### src/rtl/regfile_port_arbiter.sv
// regfile_port_arbiter: round-robin A/B arbiter driving one register file, one 2-read/1-write transaction per grant
module regfile_port_arbiter #(
    parameter int DATA_W    = 32,
    parameter int ADDR_W    = 5,
    parameter bit PRIO_INIT = 1'b0,
    parameter int CNT_W     = 8
) (
    input  logic              clk,
    input  logic              rst,
    input  logic              req_a,
    input  logic              we_a,
    input  logic [ADDR_W-1:0] rr1_a,
    input  logic [ADDR_W-1:0] rr2_a,
    input  logic [ADDR_W-1:0] wr_a,
    input  logic [DATA_W-1:0] wd_a,
    output logic              gnt_a,
    output logic              rvalid_a,
    output logic [DATA_W-1:0] rdata1_a,
    output logic [DATA_W-1:0] rdata2_a,
    input  logic              req_b,
    input  logic              we_b,
    input  logic [ADDR_W-1:0] rr1_b,
    input  logic [ADDR_W-1:0] rr2_b,
    input  logic [ADDR_W-1:0] wr_b,
    input  logic [DATA_W-1:0] wd_b,
    output logic              gnt_b,
    output logic              rvalid_b,
    output logic [DATA_W-1:0] rdata1_b,
    output logic [DATA_W-1:0] rdata2_b,
    output logic              rf_we,
    output logic [ADDR_W-1:0] rf_rr1,
    output logic [ADDR_W-1:0] rf_rr2,
    output logic [ADDR_W-1:0] rf_wr,
    output logic [DATA_W-1:0] rf_wd,
    input  logic [DATA_W-1:0] rf_rd1,
    input  logic [DATA_W-1:0] rf_rd2,
    output logic              busy,
    output logic [CNT_W-1:0]  conflict_cnt
);
    typedef enum logic [1:0] {IDLE, ACCESS, RESP} state_t;
    state_t state, state_nx;
    logic prio, win, arb, both, pick_b;
    logic [DATA_W-1:0] rd1_m, rd2_m;
    always_ff @(posedge clk) state <= !rst ? IDLE : state_nx;
    always_comb state_nx = state == ACCESS ? RESP : arb ? ACCESS : IDLE;
    always_comb begin
        arb    = state != ACCESS && (req_a || req_b);
        both   = req_a && req_b;
        pick_b = req_b && (!req_a || prio);
        busy   = state != IDLE;
        rd1_m  = rf_rr1 == '0 ? '0 : rf_rd1;
        rd2_m  = rf_rr2 == '0 ? '0 : rf_rd2;
    end
    always_ff @(posedge clk) begin
        if (!rst) begin
            prio         <= PRIO_INIT;
            win          <= 1'b0;
            gnt_a        <= 1'b0;
            gnt_b        <= 1'b0;
            rvalid_a     <= 1'b0;
            rvalid_b     <= 1'b0;
            rdata1_a     <= '0;
            rdata2_a     <= '0;
            rdata1_b     <= '0;
            rdata2_b     <= '0;
            rf_we        <= 1'b0;
            rf_rr1       <= '0;
            rf_rr2       <= '0;
            rf_wr        <= '0;
            rf_wd        <= '0;
            conflict_cnt <= '0;
        end else begin
            gnt_a    <= arb && !pick_b;
            gnt_b    <= arb && pick_b;
            rvalid_a <= state == ACCESS && !win;
            rvalid_b <= state == ACCESS && win;
            // writes to x0 are dropped here so the register file never sees them
            rf_we    <= arb && (pick_b ? we_b && |wr_b : we_a && |wr_a);
            if (state == ACCESS && !win) begin
                rdata1_a <= rd1_m;
                rdata2_a <= rd2_m;
            end
            if (state == ACCESS && win) begin
                rdata1_b <= rd1_m;
                rdata2_b <= rd2_m;
            end
            if (arb) begin
                rf_rr1 <= pick_b ? rr1_b : rr1_a;
                rf_rr2 <= pick_b ? rr2_b : rr2_a;
                rf_wr  <= pick_b ? wr_b : wr_a;
                rf_wd  <= pick_b ? wd_b : wd_a;
                win    <= pick_b;
                prio   <= !pick_b;
                if (both && !(&conflict_cnt)) conflict_cnt <= conflict_cnt + 1'b1;
            end
        end
    end
endmodule

### config.mk
export PLATFORM = asap7
export DESIGN_NAME = regfile_port_arbiter
export DESIGN_NICKNAME = d
export VERILOG_FILES = /design/src/rtl/regfile_port_arbiter.sv
export SDC_FILE = /design/constraint.sdc
export NUM_CORES = 1
export LEC_CHECK = 0
export ABC_AREA = 0
export BUFFER_PORTS_ARGS = -buffer_cell BUFx4_ASAP7_75t_R
export CORE_MARGIN = 0.75
export CORE_UTILIZATION = 55
export CORNER = BC
export CTS_CLUSTER_SIZE = 30
export DETAILED_ROUTE_END_ITERATION = 16
export GPL_TIMING_DRIVEN = 0
export PLACE_DENSITY = 0.93
export SLEW_MARGIN = 25
export SYNTH_ARGS = -nofsm -noshare
export SYNTH_HDL_FRONTEND = slang
export SYNTH_SLANG_ARGS = --single-unit
export TNS_END_PERCENT = 30
### constraint.sdc
# times in ps, capacitances in fF
create_clock -name clk -period 440 [get_ports clk]
set_input_delay 110 -clock clk [delete_from_list [all_inputs] [get_ports clk]]
set_output_delay 110 -clock clk [all_outputs]
set_load 10 [all_outputs]
## Yosys cells after proc, flatten, opt, wreduce, memory -nomap -nowiden

Index checks and enable logic that the tools add are counted.
Widths: inputs -> output; s select.

| storage, ports and cells | value |
|---|---|
| register bits after elaboration | 192 |
| latch bits | 0 |
| memory bits (writable) | 0 |
| bits in read-only memories | 0 |
| output and inout bits | 189 |
| word-level logic and storage cells | 56 |
| memories kept | 0 |

| cells by class | value |
|---|---|
| add/subtract/negate cells | 1 |
| $mul | 0 |
| divide/modulo/power cells | 0 |
| $lt $le $gt $ge | 0 |
| equal/unequal tests | 2 |
| shift operators | 0 |
| muxes and demuxes | 9 |
| bitwise logic cells | 1 |
| reductions and logical operators | 25 |

Operator list:

| cell | number |
|---|---|
| $mux 32 | 3 |
| $mux 5 | 3 |
| $logic_and 1x1->1 | 11 |
| $logic_not 5->1 | 2 |
| $reduce_or 5->1 | 2 |
| $add 8x1->8 const B | 1 |
| $reduce_and 8->1 | 1 |
| $logic_not 1->1 | 4 |
| $eq 2x1->1 const B | 1 |
| $logic_or 1x1->1 | 2 |
| $mux 1 | 2 |
| $mux 2 | 1 |
| $ne 2x1->1 const B | 1 |
| $reduce_and 2->1 | 1 |
| $reduce_bool 2->1 | 1 |
| $reduce_or 2->1 | 1 |
| $not 1->1 | 1 |

## Longest topological paths before layout

Gate-level depths: netlist of the first run.

| logic depth | value |
|---|---|
| depth in word-level cells | 5 |
| mapped depth | 7 |

## Least setup slack after synthesis of the first run

Ideal clock, no wire load.

| path | value |
|---|---|
| path type | input port to flip-flop |
| from | input port req_a |
| to | register rf_wd[25] |
| library setup time | 10.6 ps |
| data arrival time | 218.6 ps |
| setup slack | 210.8 ps |
| stages | 6 |
| path through | NAND2x1 OA211x2 AND2x4 BUFx6f BUFx3 AO222x2 |

| between the ends | value |
|---|---|
| word-level cells in the longest chain between the ends | 4 |
| elaborated cells between the ends (all ways) | 6 |
| those cells by class | mux: 1; reduce/logical: 5 |

Ends and longest elaborated chain:

| element | RTL line | text |
|---|---|---|
| start, declared | 10 | `input logic req_a,` |
| $logic_not 1->1 | 49 | `pick_b = req_b && (!req_a \|\| prio);` |
| $logic_or 1x1->1 | 49 |  |
| $logic_and 1x1->1 | 49 |  |
| $mux 32 | 91 | `rf_wd <= pick_b ? wd_b : wd_a;` |
| end signal, assigned | 91 |  |
| end, declared | 34 | `output logic [DATA_W-1:0] rf_wd,` |

Parallel ways exist; a longest one is shown, timed or not.
A chain may end at the register's enable or synchronous reset.

## Final worst setup path of the first run

| path | value |
|---|---|
| from | register conflict_cnt[4] |
| to | output port conflict_cnt[4] |

RTL lines:

| element | RTL line | text |
|---|---|---|
| start, declared | 38 | `output logic [CNT_W-1:0] conflict_cnt` |
| start signal, assigned | 94 | `if (both && !(&conflict_cnt)) conflict_cnt <= conflict_cnt + 1'b1;` |

No word-level cell between the ends.

==> results of run 1 <==
layout make-up:
| cell class | instances | area, sq um | share of cell area |
|---|---|---|---|
| flip-flops and latches | 192 | 55.99 | 0.3376 |
| well taps | 108 | 3.149 | 0.01899 |
| plain buffers | 75 | 5.890 | 0.03552 |
| clock inverters | 8 | 1.312 | 0.007913 |
| clock buffers | 23 | 5.263 | 0.03174 |
| inverters | 194 | 8.529 | 0.05144 |
| repair buffers | 352 | 35.93 | 0.2167 |
| multi-input cells | 485 | 49.76 | 0.3001 |
sequential cells by signal, indices dropped and copies added, names as in the netlist:
register,cells
win,1
rf_rr1,5
rvalid_b,1
prio,1
rdata1_a,32
gnt_b,1
rf_wd,32
rf_rr2,5
gnt_a,1
rf_wr,5
conflict_cnt,8
rdata1_b,32
rdata2_a,32
rdata2_b,32
rvalid_a,1
rf_we,1
state,2
worst max-delay path by stage:
stage	startpoint	endpoint	slack (ps)	cells past startpoint
2_1_floorplan	req_a	rf_wd[25]$_SDFFE_PN0P_	211	6
4_1_cts	state[0]$_SDFF_PP0_	busy	169	2
3_5_place_dp	req_a	rf_wd[30]$_SDFFE_PN0P_	183	7
3_3_place_gp	req_a	rf_wd[28]$_SDFFE_PN0P_	184	7
5_1_grt	conflict_cnt[4]$_SDFFE_PN0P_	conflict_cnt[4]	163	2
6_report	conflict_cnt[4]$_SDFFE_PN0P_	conflict_cnt[4]	169	2
power by group:
group	switching [mW]	total, mW	internal, mW	leakage (nW)
Clock	0.267	0.624	0.357	5.86
Combinational	0.254	0.432	0.178	74.3
Sequential	0.0186	0.729	0.710	31.4
worst register-to-register path, stage delays in order (launching register included):
cell	delay (ps)
DFFHQNx1_ASAP7_75t_R	51
INVx2_ASAP7_75t_R	19
AND3x1_ASAP7_75t_R	24
BUFx2_ASAP7_75t_R	25
BUFx2_ASAP7_75t_R	31
AND3x1_ASAP7_75t_R	24
OA21x2_ASAP7_75t_R	16
kinds of logic (layout without fill, tap and decap cells):
logic type	count (synthesis)	count (layout)	share of synthesized area
simple gates	291	291	0.2162
buf+inv	269	652	0.1200
compound gates	194	194	0.1979
flops	192	192	0.4659
layer usage:
layer	up-vias	share of wire
M1	3831	-
M2	4929	0.33
M3	868	0.46
M4	189	0.15
M5	0	0.053
M6	0	0
M7	-	0
metrics by stage:
stage | hold slack, ps | util
3_5_place_dp | 43.26 | 0.7409
5_1_grt | 41.82 | 0.7715
3_3_place_gp | 42.08 | 0.7409
6_report | 40.15 | 0.7715
2_1_floorplan | 40.45 | -
4_1_cts | 41.14 | 0.7715
placed cells by master, fill, tap and decap left out, types with 3 or more instances in the layout:
cell                  instances
OA21x2_ASAP7_75t_R          129
BUFx6f_ASAP7_75t_R            3
BUFx2_ASAP7_75t_R            60
DFFHQNx1_ASAP7_75t_R        192
OR5x1_ASAP7_75t_R             5
AND3x1_ASAP7_75t_R          133
AO222x2_ASAP7_75t_R          46
BUFx10_ASAP7_75t_R           16
NAND2x1_ASAP7_75t_R           5
INVx6_ASAP7_75t_R             3
BUFx3_ASAP7_75t_R            11
AO21x1_ASAP7_75t_R            4
BUFx24_ASAP7_75t_R            3
INVx1_ASAP7_75t_R           192
BUFx4_ASAP7_75t_R           353
OA211x2_ASAP7_75t_R           4
NOR2x1_ASAP7_75t_R          131
AND2x2_ASAP7_75t_R            5
==> results.txt, run 1 <==
----------------------------------------------------
[CTS]
  Clock network latency to the later pin of the worst-skew pair ... 65 ps
  TritonCTS clock tree ... done
  CTS Buffer Depth ... 2
  Number of buffers inserted for hold repair after clock tree synthesis ... 0
  TritonCTS buffer count ... 17
  Resized cells post-CTS ... 0
  Clock sink count ... 192
  Buffer type at the clock tree root ... BUFx4_ASAP7_75t_R
  Post CTS Setup Buffer Count ... 0
  Clock-pin slew on the worst setup and hold paths ... 14 ps
  CTS HTree Levels ... 4

[Setup path]
  Max stage delay cell, worst path ... DFFHQNx1_ASAP7_75t_R
  R2r worst-path depth ... 6
  Sort of element at the end of the critical path ... output pin
  Critical path class ... flop to output pin
  Arrival time at the worst endpoint ... 161 ps
  Family with the most delay on the worst path ... flip-flops
  Critical R2R Capture ... rdata1_a[0]$_SDFFE_PN0P_
  Worst R2R Setup Slack ... 240 ps
  Startpoint of the most critical register-to-register path ... state[0]$_SDFF_PP0_
  Cell-by-cell listing of the critical path ... INVx1 > BUFx4
  Startpoint type of the worst setup path ... flop
  Maximum cell stage delay along the critical path ... 50 ps
  Buffers & Inverters on Critical Path ... 2
  Crit path max fanout ... 6
  Data required, critical path ... 330 ps

[Floorplanning]
  Height of the die ... 16.28 um
  Placement row count ... 54
  Starting utilization of the core area ... 0.5591
  Die Area ... 265.1 sq um
  Die extent in x ... 16.28 um
  Area of the core ... 214.9 sq um
  Boundary pin count ... 353

[Drt]
  Detailed-routing wirelength on M2 ... 991 um
  Wire length on M4 ... 465 um
  DRT iter0 DRCs ... 199
  M3 wirelength from detailed routing ... 1388 um
  Number of optimization iterations in the first detailed-route pass ... 4
  Total number of vias ... 9817
  Detailed-route vias per instance ... 6.832
  DRC violation count after routing ... 0
  Routed wirelength normalized by instance count ... 2.092 um
  Routed Antenna Nets ... 0
  Final wirelength ... 3006 um

[Global routing]
  Total routing usage reported by global routing ... 0.1363
  M3 track demand over resource in global routing ... 0.2687
  M4 Usage GRT ... 0.07470
  Largest net degree at the start of global routing ... 18
  Overflow left after global routing ... 0
  M2 capacity usage during global routing ... 0.2790
  GRT busiest layer ... M2
  Vias in the first global route ... 9533
  First-pass GRT wire length ... 4652 um

[STA]
  Setup repair after global routing missed its margin ... false
  Highest attainable clock frequency ... 3.684 GHz
  Fin crit share ... 0.6170
  Shortest clock period the worst path allows after layout ... 271.5 ps
  Slew at the pin closest to its max-slew limit ... 50.33 ps
  Max-slew violation count ... 0
  TNS Setup ... 0 ps
  Worst path setup slack after routing ... 168.5 ps
  Relative slew slack ... 0.8427
  Final worst clock skew ... 6.920 ps
  Final Hold Vio Count ... 0
  Setup violations, final ... 0

[Yosys]
  FF+latch count, synth ... 192
  Mapped Area ... 120.2 sq um
  Post-synthesis instance total ... 946
  Number of warning messages in the yosys log ... 1
  Sequential-to-total area share from yosys stat ... 0.4659
  Area share of the largest cell type after synthesis ... 0.4659
  Async SR Flop Fraction ... 0
  Main area contributors after synthesis ... DFFHQNx1_ASAP7_75t_R 47%, OA21x2_ASAP7_75t_R 11%, AND3x1_ASAP7_75t_R 9.7%
  Post-synth top flop ... DFFHQNx1_ASAP7_75t_R
  Most instantiated cells after synthesis ... 192 x DFFHQNx1_ASAP7_75t_R, 192 x INVx1_ASAP7_75t_R, 133 x AND3x1_ASAP7_75t_R
  Count of distinct cell types in the synthesized netlist ... 35
  Mean Syn Cell Area ... 0.1270 sq um
  Number of nets in the synthesized netlist ... 1110
  Library cell with the largest summed area after synthesis ... DFFHQNx1_ASAP7_75t_R

[Final layout]
  Non-filler cells in the finished layout ... 1437
  Diode count ... 0
  Layout overhead on the synthesized area ... 37.99%
  Layout Nets ... 1481
  Share of post-route cells with drive strength above 1 ... 0.4921
  Fill cell total of the finished layout ... 970
  Final non-filler cell area ... 165.8 sq um

[Min path]
  Cell count of the worst hold path ... 1
  Hold worst-path end ... rvalid_a$_SDFF_PN0_
  Worst Hold Launch ... win$_SDFFE_PN0P_
  Hold WC Path Type ... flop to flop

[Placed design]
  Weighted congestion reported at the end of routability-driven placement ... 0.6229
  Worst slack at placement ... 182.8 ps
  Detailed-placement wirelength estimate ... 2401 um
  Area after DPL ... 159.2 sq um
  Placed Cells incl. Taps ... 1406
  Port bufs ... 352

[Flow run]
  Max-cap viol count ... 0

[Pwr]
  Total chip power ... 1.785 mW
  Peak supply drop ... 0.004571 V
  Ratio of total power to cell area ... 10760 nW/um^2
  Static leakage ... 111.6 nW

[Outcome]
  Status ... finished clean

----------------------------------------------------
Power figures use the tool's default switching activity.
==> run 2: changes to the inputs <==
--- a/config.mk
+++ b/config.mk
@@ -8,12 +8,12 @@
 export ABC_AREA = 0
 export BUFFER_PORTS_ARGS = -buffer_cell BUFx4_ASAP7_75t_R
 export CORE_MARGIN = 0.75
-export CORE_UTILIZATION = 55
+export CORE_UTILIZATION = 46
 export CORNER = BC
 export CTS_CLUSTER_SIZE = 30
 export DETAILED_ROUTE_END_ITERATION = 16
 export GPL_TIMING_DRIVEN = 0
-export PLACE_DENSITY = 0.93
+export PLACE_DENSITY = 0.83
 export SLEW_MARGIN = 25
 export SYNTH_ARGS = -nofsm -noshare
 export SYNTH_HDL_FRONTEND = slang
==> constraint.sdc (replaced) <==
# times in ps, capacitances in fF
create_clock -name clk -period 232 [get_ports clk]
set_input_delay 58 -clock clk [delete_from_list [all_inputs] [get_ports clk]]
set_output_delay 58 -clock clk [all_outputs]
set_load 10 [all_outputs]
==> results.txt, run 2 (same netlist as run 1, synthesis figures left out) <==
----------------------------------------------------
[Outcome]
  Status ... finished clean

[STA]
  Max-slew violation count ... 0
  Fin crit share ... 0.9421
  Final Hold Vio Count ... 0
  Setup repair after global routing missed its margin ... false
  Shortest clock period the worst path allows after layout ... 218.6 ps
  Relative slew slack ... 0.8541
  Slew at the pin closest to its max-slew limit ... 46.67 ps
  TNS Setup ... 0 ps
  Final worst clock skew ... 5.498 ps
  Setup violations, final ... 0
  Worst path setup slack after routing ... 13.43 ps
  Highest attainable clock frequency ... 4.575 GHz
  Final hold slack ... 14.01 ps

[Setup path]
  R2r worst-path depth ... 6
  Arrival time at the worst endpoint ... 161 ps
  Startpoint of the most critical register-to-register path ... state[0]$_SDFF_PP0_
  Cell-by-cell listing of the critical path ... NAND2x1 > BUFx4
  Startpoint type of the worst setup path ... flop
  Data required, critical path ... 174 ps
  Worst R2R Setup Slack ... 31 ps
  Crit path max fanout ... 5
  Maximum cell stage delay along the critical path ... 51 ps
  Max stage delay cell, worst path ... DFFHQNx1_ASAP7_75t_R
  Critical path class ... flop to output pin
  Sort of element at the end of the critical path ... output pin
  Critical R2R Capture ... rdata1_a[3]$_SDFFE_PN0P_

[Final layout]
  Layout overhead on the synthesized area ... 38.12%
  Non-filler cells in the finished layout ... 1448
  Share of post-route cells with drive strength above 1 ... 0.4925
  Commonest non-fill, non-tap cell in the layout ... BUFx4_ASAP7_75t_R
  Diode count ... 0
  Leading cell types in the layout, fill and taps excluded ... 353 x BUFx4_ASAP7_75t_R, 192 x INVx1_ASAP7_75t_R, 192 x DFFHQNx1_ASAP7_75t_R, 133 x AND3x1_ASAP7_75t_R, 131 x NOR2x1_ASAP7_75t_R
  Layout Nets ... 1481

[CTS]
  CTS HTree Levels ... 4
  TritonCTS buffer count ... 17
  TritonCTS clock tree ... done
  CTS Buffer Depth ... 2
  Clock network latency to the later pin of the worst-skew pair ... 64 ps
  Buffer type at the clock tree root ... BUFx4_ASAP7_75t_R
  Post CTS Setup Buffer Count ... 0
  Clock sink count ... 192
  Number of buffers inserted for hold repair after clock tree synthesis ... 0
  Resized cells post-CTS ... 0
  Clock-pin slew on the worst setup and hold paths ... 20 ps

[Min path]
  Hold WC Path Type ... primary input to flop
  Cell count of the worst hold path ... 2
  Hold worst-path end ... rf_wd[10]$_SDFFE_PN0P_
  Worst Hold Launch ... wd_b[10]

[Floorplanning]
  Placement row count ... 59
  Area of the core ... 257.2 sq um
  Die extent in x ... 17.66 um
  Height of the die ... 17.66 um
  Die Area ... 311.9 sq um
  Starting utilization of the core area ... 0.4672
  Boundary pin count ... 353

[Global routing]
  Total routing usage reported by global routing ... 0.1170
  Largest net degree at the start of global routing ... 20
  Vias in the first global route ... 9251
  First-pass GRT wire length ... 4627 um
  Overflow left after global routing ... 0

[Placed design]
  Placed Cells incl. Taps ... 1416
  Weighted congestion reported at the end of routability-driven placement ... 0.5838
  Worst slack at placement ... 25.94 ps
  Detailed-placement wirelength estimate ... 2426 um
  Port bufs ... 352

[Pwr]
  Register share of total power ... 0.421
  Proportion of power drawn by the clock network ... 0.330
  Ratio of total power to cell area ... 19760 nW/um^2
  Static leakage ... 110.9 nW
  Switching power ... 1.069 mW
  Peak supply drop ... 0.007197 V
  Share of total power consumed by net switching ... 0.3261
  Power Internal ... 2.210 mW
  Relative contribution of combinational cells to total power ... 0.249

[Drt]
  Routed wirelength normalized by instance count ... 2.093 um
  Total number of vias ... 9626
  DRC violation count after routing ... 0
  M3 wirelength from detailed routing ... 1350 um
  Routed Antenna Nets ... 0
  Wire length on M4 ... 479 um
  Final wirelength ... 3031 um
  Number of optimization iterations in the first detailed-route pass ... 4
  Detailed-route vias per instance ... 6.648
  Detailed-routing wirelength on M2 ... 1052 um
  DRT iter0 DRCs ... 226

[Flow run]
  Max-cap viol count ... 0

----------------------------------------------------
-- run 2: cell types whose count changed in the layout (fill, tap and decap cells not counted) --
cell                      previous run  this run
CKINVDCx10_ASAP7_75t_R               0         2
CKINVDCx6p67_ASAP7_75t_R             0         1
CKINVDCx8_ASAP7_75t_R                0         1
INVx8_ASAP7_75t_R                    1         2
BUFx24_ASAP7_75t_R                   3         0
INVx5_ASAP7_75t_R                    1         2
BUFx4f_ASAP7_75t_R                   2         1
CKINVDCx5p33_ASAP7_75t_R             2         1
INVx3_ASAP7_75t_R                    2         1
BUFx2_ASAP7_75t_R                   60        61
-- run 2: worst max-delay path by stage --
stage                            from                         to  slack [ps]  cells past startpoint
2_1_floorplan  rf_rr1[3]$_SDFFE_PN0P_  rdata1_b[10]$_SDFFE_PN0P_          47                      6
6_report          state[0]$_SDFF_PP0_                       busy          13                      2
4_1_cts           state[0]$_SDFF_PP0_                       busy          12                      2
3_3_place_gp                    req_a      rf_wr[2]$_SDFFE_PN0P_          26                      7
5_1_grt           state[0]$_SDFF_PP0_                       busy           6                      2
3_5_place_dp                    req_a      rf_wr[2]$_SDFFE_PN0P_          26                      7
-- run 2: metal layers --
layer | track usage | share of wire | up-vias
M7 | 0 | 0 | -
M6 | 0 | 0 | 0
M5 | 0.03574 | 0.048 | 0
M4 | 0.06185 | 0.16 | 190
M3 | 0.2215 | 0.45 | 814
M2 | 0.2570 | 0.35 | 4790
M1 | - | - | 3832
-- run 2: critical path, delay by kind of cell, from the launching register on --
kind,cells,cell delay (ps)
flip-flops,1,51
buffers and inverters,1,26
AND/OR/NAND/NOR,1,16
-- run 2: stage by stage --
stage               area (sq um)    util  power [mW]
finish                     166.0  0.6453       3.279
global route               166.0  0.6453       3.355
CTS                        166.0  0.6453       3.289
detailed placement         159.5  0.6203       2.241
global placement           159.5  0.6203       2.237
floorplan                  120.2       -       1.968
-- run 2: cell type report --
type	count	area, sq um
fillers	1312	91.23
flip-flops and latches	192	55.99
multi-input cells	485	49.76
repair buffers	352	35.93
inverters	194	8.529
plain buffers	75	5.890
clock buffers	20	3.907
well taps	118	3.441
clock inverters	12	2.537
-- run 2: power groups by stage --
stage / Combinational (mW) / Sequential [mW] / Clock [mW]
2_1_floorplan: 0.547 / 1.42 / 0
3_3_place_gp: 0.814 / 1.42 / 0
3_5_place_dp: 0.817 / 1.42 / 0
4_1_cts: 0.819 / 1.38 / 1.09
5_1_grt: 0.842 / 1.38 / 1.13
6_report: 0.817 / 1.38 / 1.08
==> run 3: changes to the inputs <==
--- a/config.mk
+++ b/config.mk
@@ -7,13 +7,14 @@
 export LEC_CHECK = 0
 export ABC_AREA = 0
 export BUFFER_PORTS_ARGS = -buffer_cell BUFx4_ASAP7_75t_R
-export CORE_MARGIN = 0.75
+export CORE_ASPECT_RATIO = 0.8
 export CORE_UTILIZATION = 46
 export CORNER = BC
 export CTS_CLUSTER_SIZE = 30
 export DETAILED_ROUTE_END_ITERATION = 16
 export GPL_TIMING_DRIVEN = 0
 export PLACE_DENSITY = 0.83
+export SKIP_LAST_GASP = 1
 export SLEW_MARGIN = 25
 export SYNTH_ARGS = -nofsm -noshare
 export SYNTH_HDL_FRONTEND = slang
==> results.txt, run 3 (same netlist as run 1, synthesis figures left out) <==
----------------------------------------------------
[Outcome]
  Status ... finished clean

[Placed design]
  Placed Cells incl. Taps ... 1404
  Detailed-placement wirelength estimate ... 2562 um
  Worst slack at placement ... 25.90 ps
  Port bufs ... 352
  Weighted congestion reported at the end of routability-driven placement ... 0.6317

[Global routing]
  Largest net degree at the start of global routing ... 19
  Vias in the first global route ... 9248
  Overflow left after global routing ... 0
  First-pass GRT wire length ... 4830 um
  Total routing usage reported by global routing ... 0.1158

[STA]
  Shortest clock period the worst path allows after layout ... 217.6 ps
  Highest attainable clock frequency ... 4.596 GHz
  Setup repair after global routing missed its margin ... false
  Worst path setup slack after routing ... 14.43 ps
  Final Hold Vio Count ... 0
  Final worst clock skew ... 5.665 ps
  Relative slew slack ... 0.8459
  Slew at the pin closest to its max-slew limit ... 49.31 ps
  TNS Setup ... 0 ps
  Setup violations, final ... 0
  Max-slew violation count ... 0
  Fin crit share ... 0.9378

[Setup path]
  Crit path max fanout ... 4
  Arrival time at the worst endpoint ... 160 ps
  Max stage delay cell, worst path ... DFFHQNx1_ASAP7_75t_R
  Startpoint type of the worst setup path ... flop
  Family with the most delay on the worst path ... buffers and inverters
  Buffers & Inverters on Critical Path ... 2
  Data required, critical path ... 174 ps
  Maximum cell stage delay along the critical path ... 47 ps
  Cell-by-cell listing of the critical path ... INVx1 > BUFx4
  Critical path class ... flop to output pin
  Sort of element at the end of the critical path ... output pin

[Drt]
  Final wirelength ... 3179 um
  Routed Antenna Nets ... 0
  Routed wirelength normalized by instance count ... 2.215 um
  DRC violation count after routing ... 0
  Total number of vias ... 9719
  Number of optimization iterations in the first detailed-route pass ... 4
  Detailed-route vias per instance ... 6.773
  DRT iter0 DRCs ... 196

[Floorplanning]
  Boundary pin count ... 353
  Die extent in x ... 20.07 um
  Height of the die ... 16.46 um
  Area of the core ... 258.1 sq um
  Die Area ... 330.3 sq um
  Placement row count ... 53
  Starting utilization of the core area ... 0.4656

[CTS]
  CTS HTree Levels ... 4
  Clock network latency to the later pin of the worst-skew pair ... 65 ps
  Number of buffers inserted for hold repair after clock tree synthesis ... 0
  TritonCTS clock tree ... done
  Resized cells post-CTS ... 0
  Post CTS Setup Buffer Count ... 0
  TritonCTS buffer count ... 17
  CTS Buffer Depth ... 2
  Buffer type at the clock tree root ... BUFx4_ASAP7_75t_R
  Clock-pin slew on the worst setup and hold paths ... 17 ps
  Clock sink count ... 192

[Final layout]
  Leading cell types in the layout, fill and taps excluded ... 353 x BUFx4_ASAP7_75t_R, 192 x INVx1_ASAP7_75t_R, 192 x DFFHQNx1_ASAP7_75t_R, 133 x AND3x1_ASAP7_75t_R, 131 x NOR2x1_ASAP7_75t_R
  Diode count ... 0
  Layout overhead on the synthesized area ... 37.66%
  Share of post-route cells with drive strength above 1 ... 0.4921
  Non-filler cells in the finished layout ... 1435
  Final core utilization ... 0.6409
  Commonest non-fill, non-tap cell in the layout ... BUFx4_ASAP7_75t_R
  Layout Nets ... 1481

[Min path]
  Hold WC Path Type ... primary input to flop

[Pwr]
  Proportion of power drawn by the clock network ... 0.329
  Total chip power ... 3.280 mW
  Register share of total power ... 0.421
  Peak supply drop ... 0.006572 V
  Share of total power consumed by net switching ... 0.3209
  Ratio of total power to cell area ... 19830 nW/um^2
  Switching power ... 1.053 mW
  Power Internal ... 2.227 mW
  Static leakage ... 110.8 nW
  Relative contribution of combinational cells to total power ... 0.250

[Flow run]
  Max-cap viol count ... 0

----------------------------------------------------
[run 3: worst paths after layout]
kind | startpoint | end | slack, ps | depth (start not counted)
worst min register to register | conflict_cnt[7]$_SDFFE_PN0P_ | conflict_cnt[7]$_SDFFE_PN0P_ | 42 | 1
worst min-delay path | wd_b[6] | rf_wd[6]$_SDFFE_PN0P_ | 15 | 2
worst max register to register | state[0]$_SDFF_PP0_ | rdata1_b[22]$_SDFFE_PN0P_ | 34 | 6
worst max-delay path | conflict_cnt[0]$_SDFFE_PN0P_ | conflict_cnt[0] | 14 | 2
[run 3: power by group through the flow]
stage	combinational (mW)	sequential [mW]	clock, mW
finish	0.821	1.38	1.08
floorplan	0.547	1.42	0
global route	0.844	1.38	1.12
detailed placement	0.819	1.42	0
CTS	0.821	1.38	1.08
global placement	0.817	1.42	0
[run 3: routing by layer]
layer | wire (um) | GRT usage
M2 | 1180 | 0.2588
M3 | 1316 | 0.2046
M4 | 511 | 0.07175
M5 | 170 | 0.03804
M6 | 0 | 0
M7 | 0 | 0
[run 3: metrics by stage]
step	instance area [sq um]	hold WS, ps
detailed placement	159.2	41.94
global route	165.4	10.87
global placement	159.2	41.83
floorplan	120.2	40.45
CTS	165.4	11.77
finish	165.4	14.70
[run 3: final cells by class]
class	count	area, sq um
Fill cell	1288	92.67
Sequential cell	192	55.99
Multi-Input combinational cell	485	49.76
Timing Repair Buffer	352	35.93
Inverter	194	8.529
Buffer	75	5.890
Clock buffer	20	4.112
Tap cell	106	3.091
Clock inverter	11	2.129
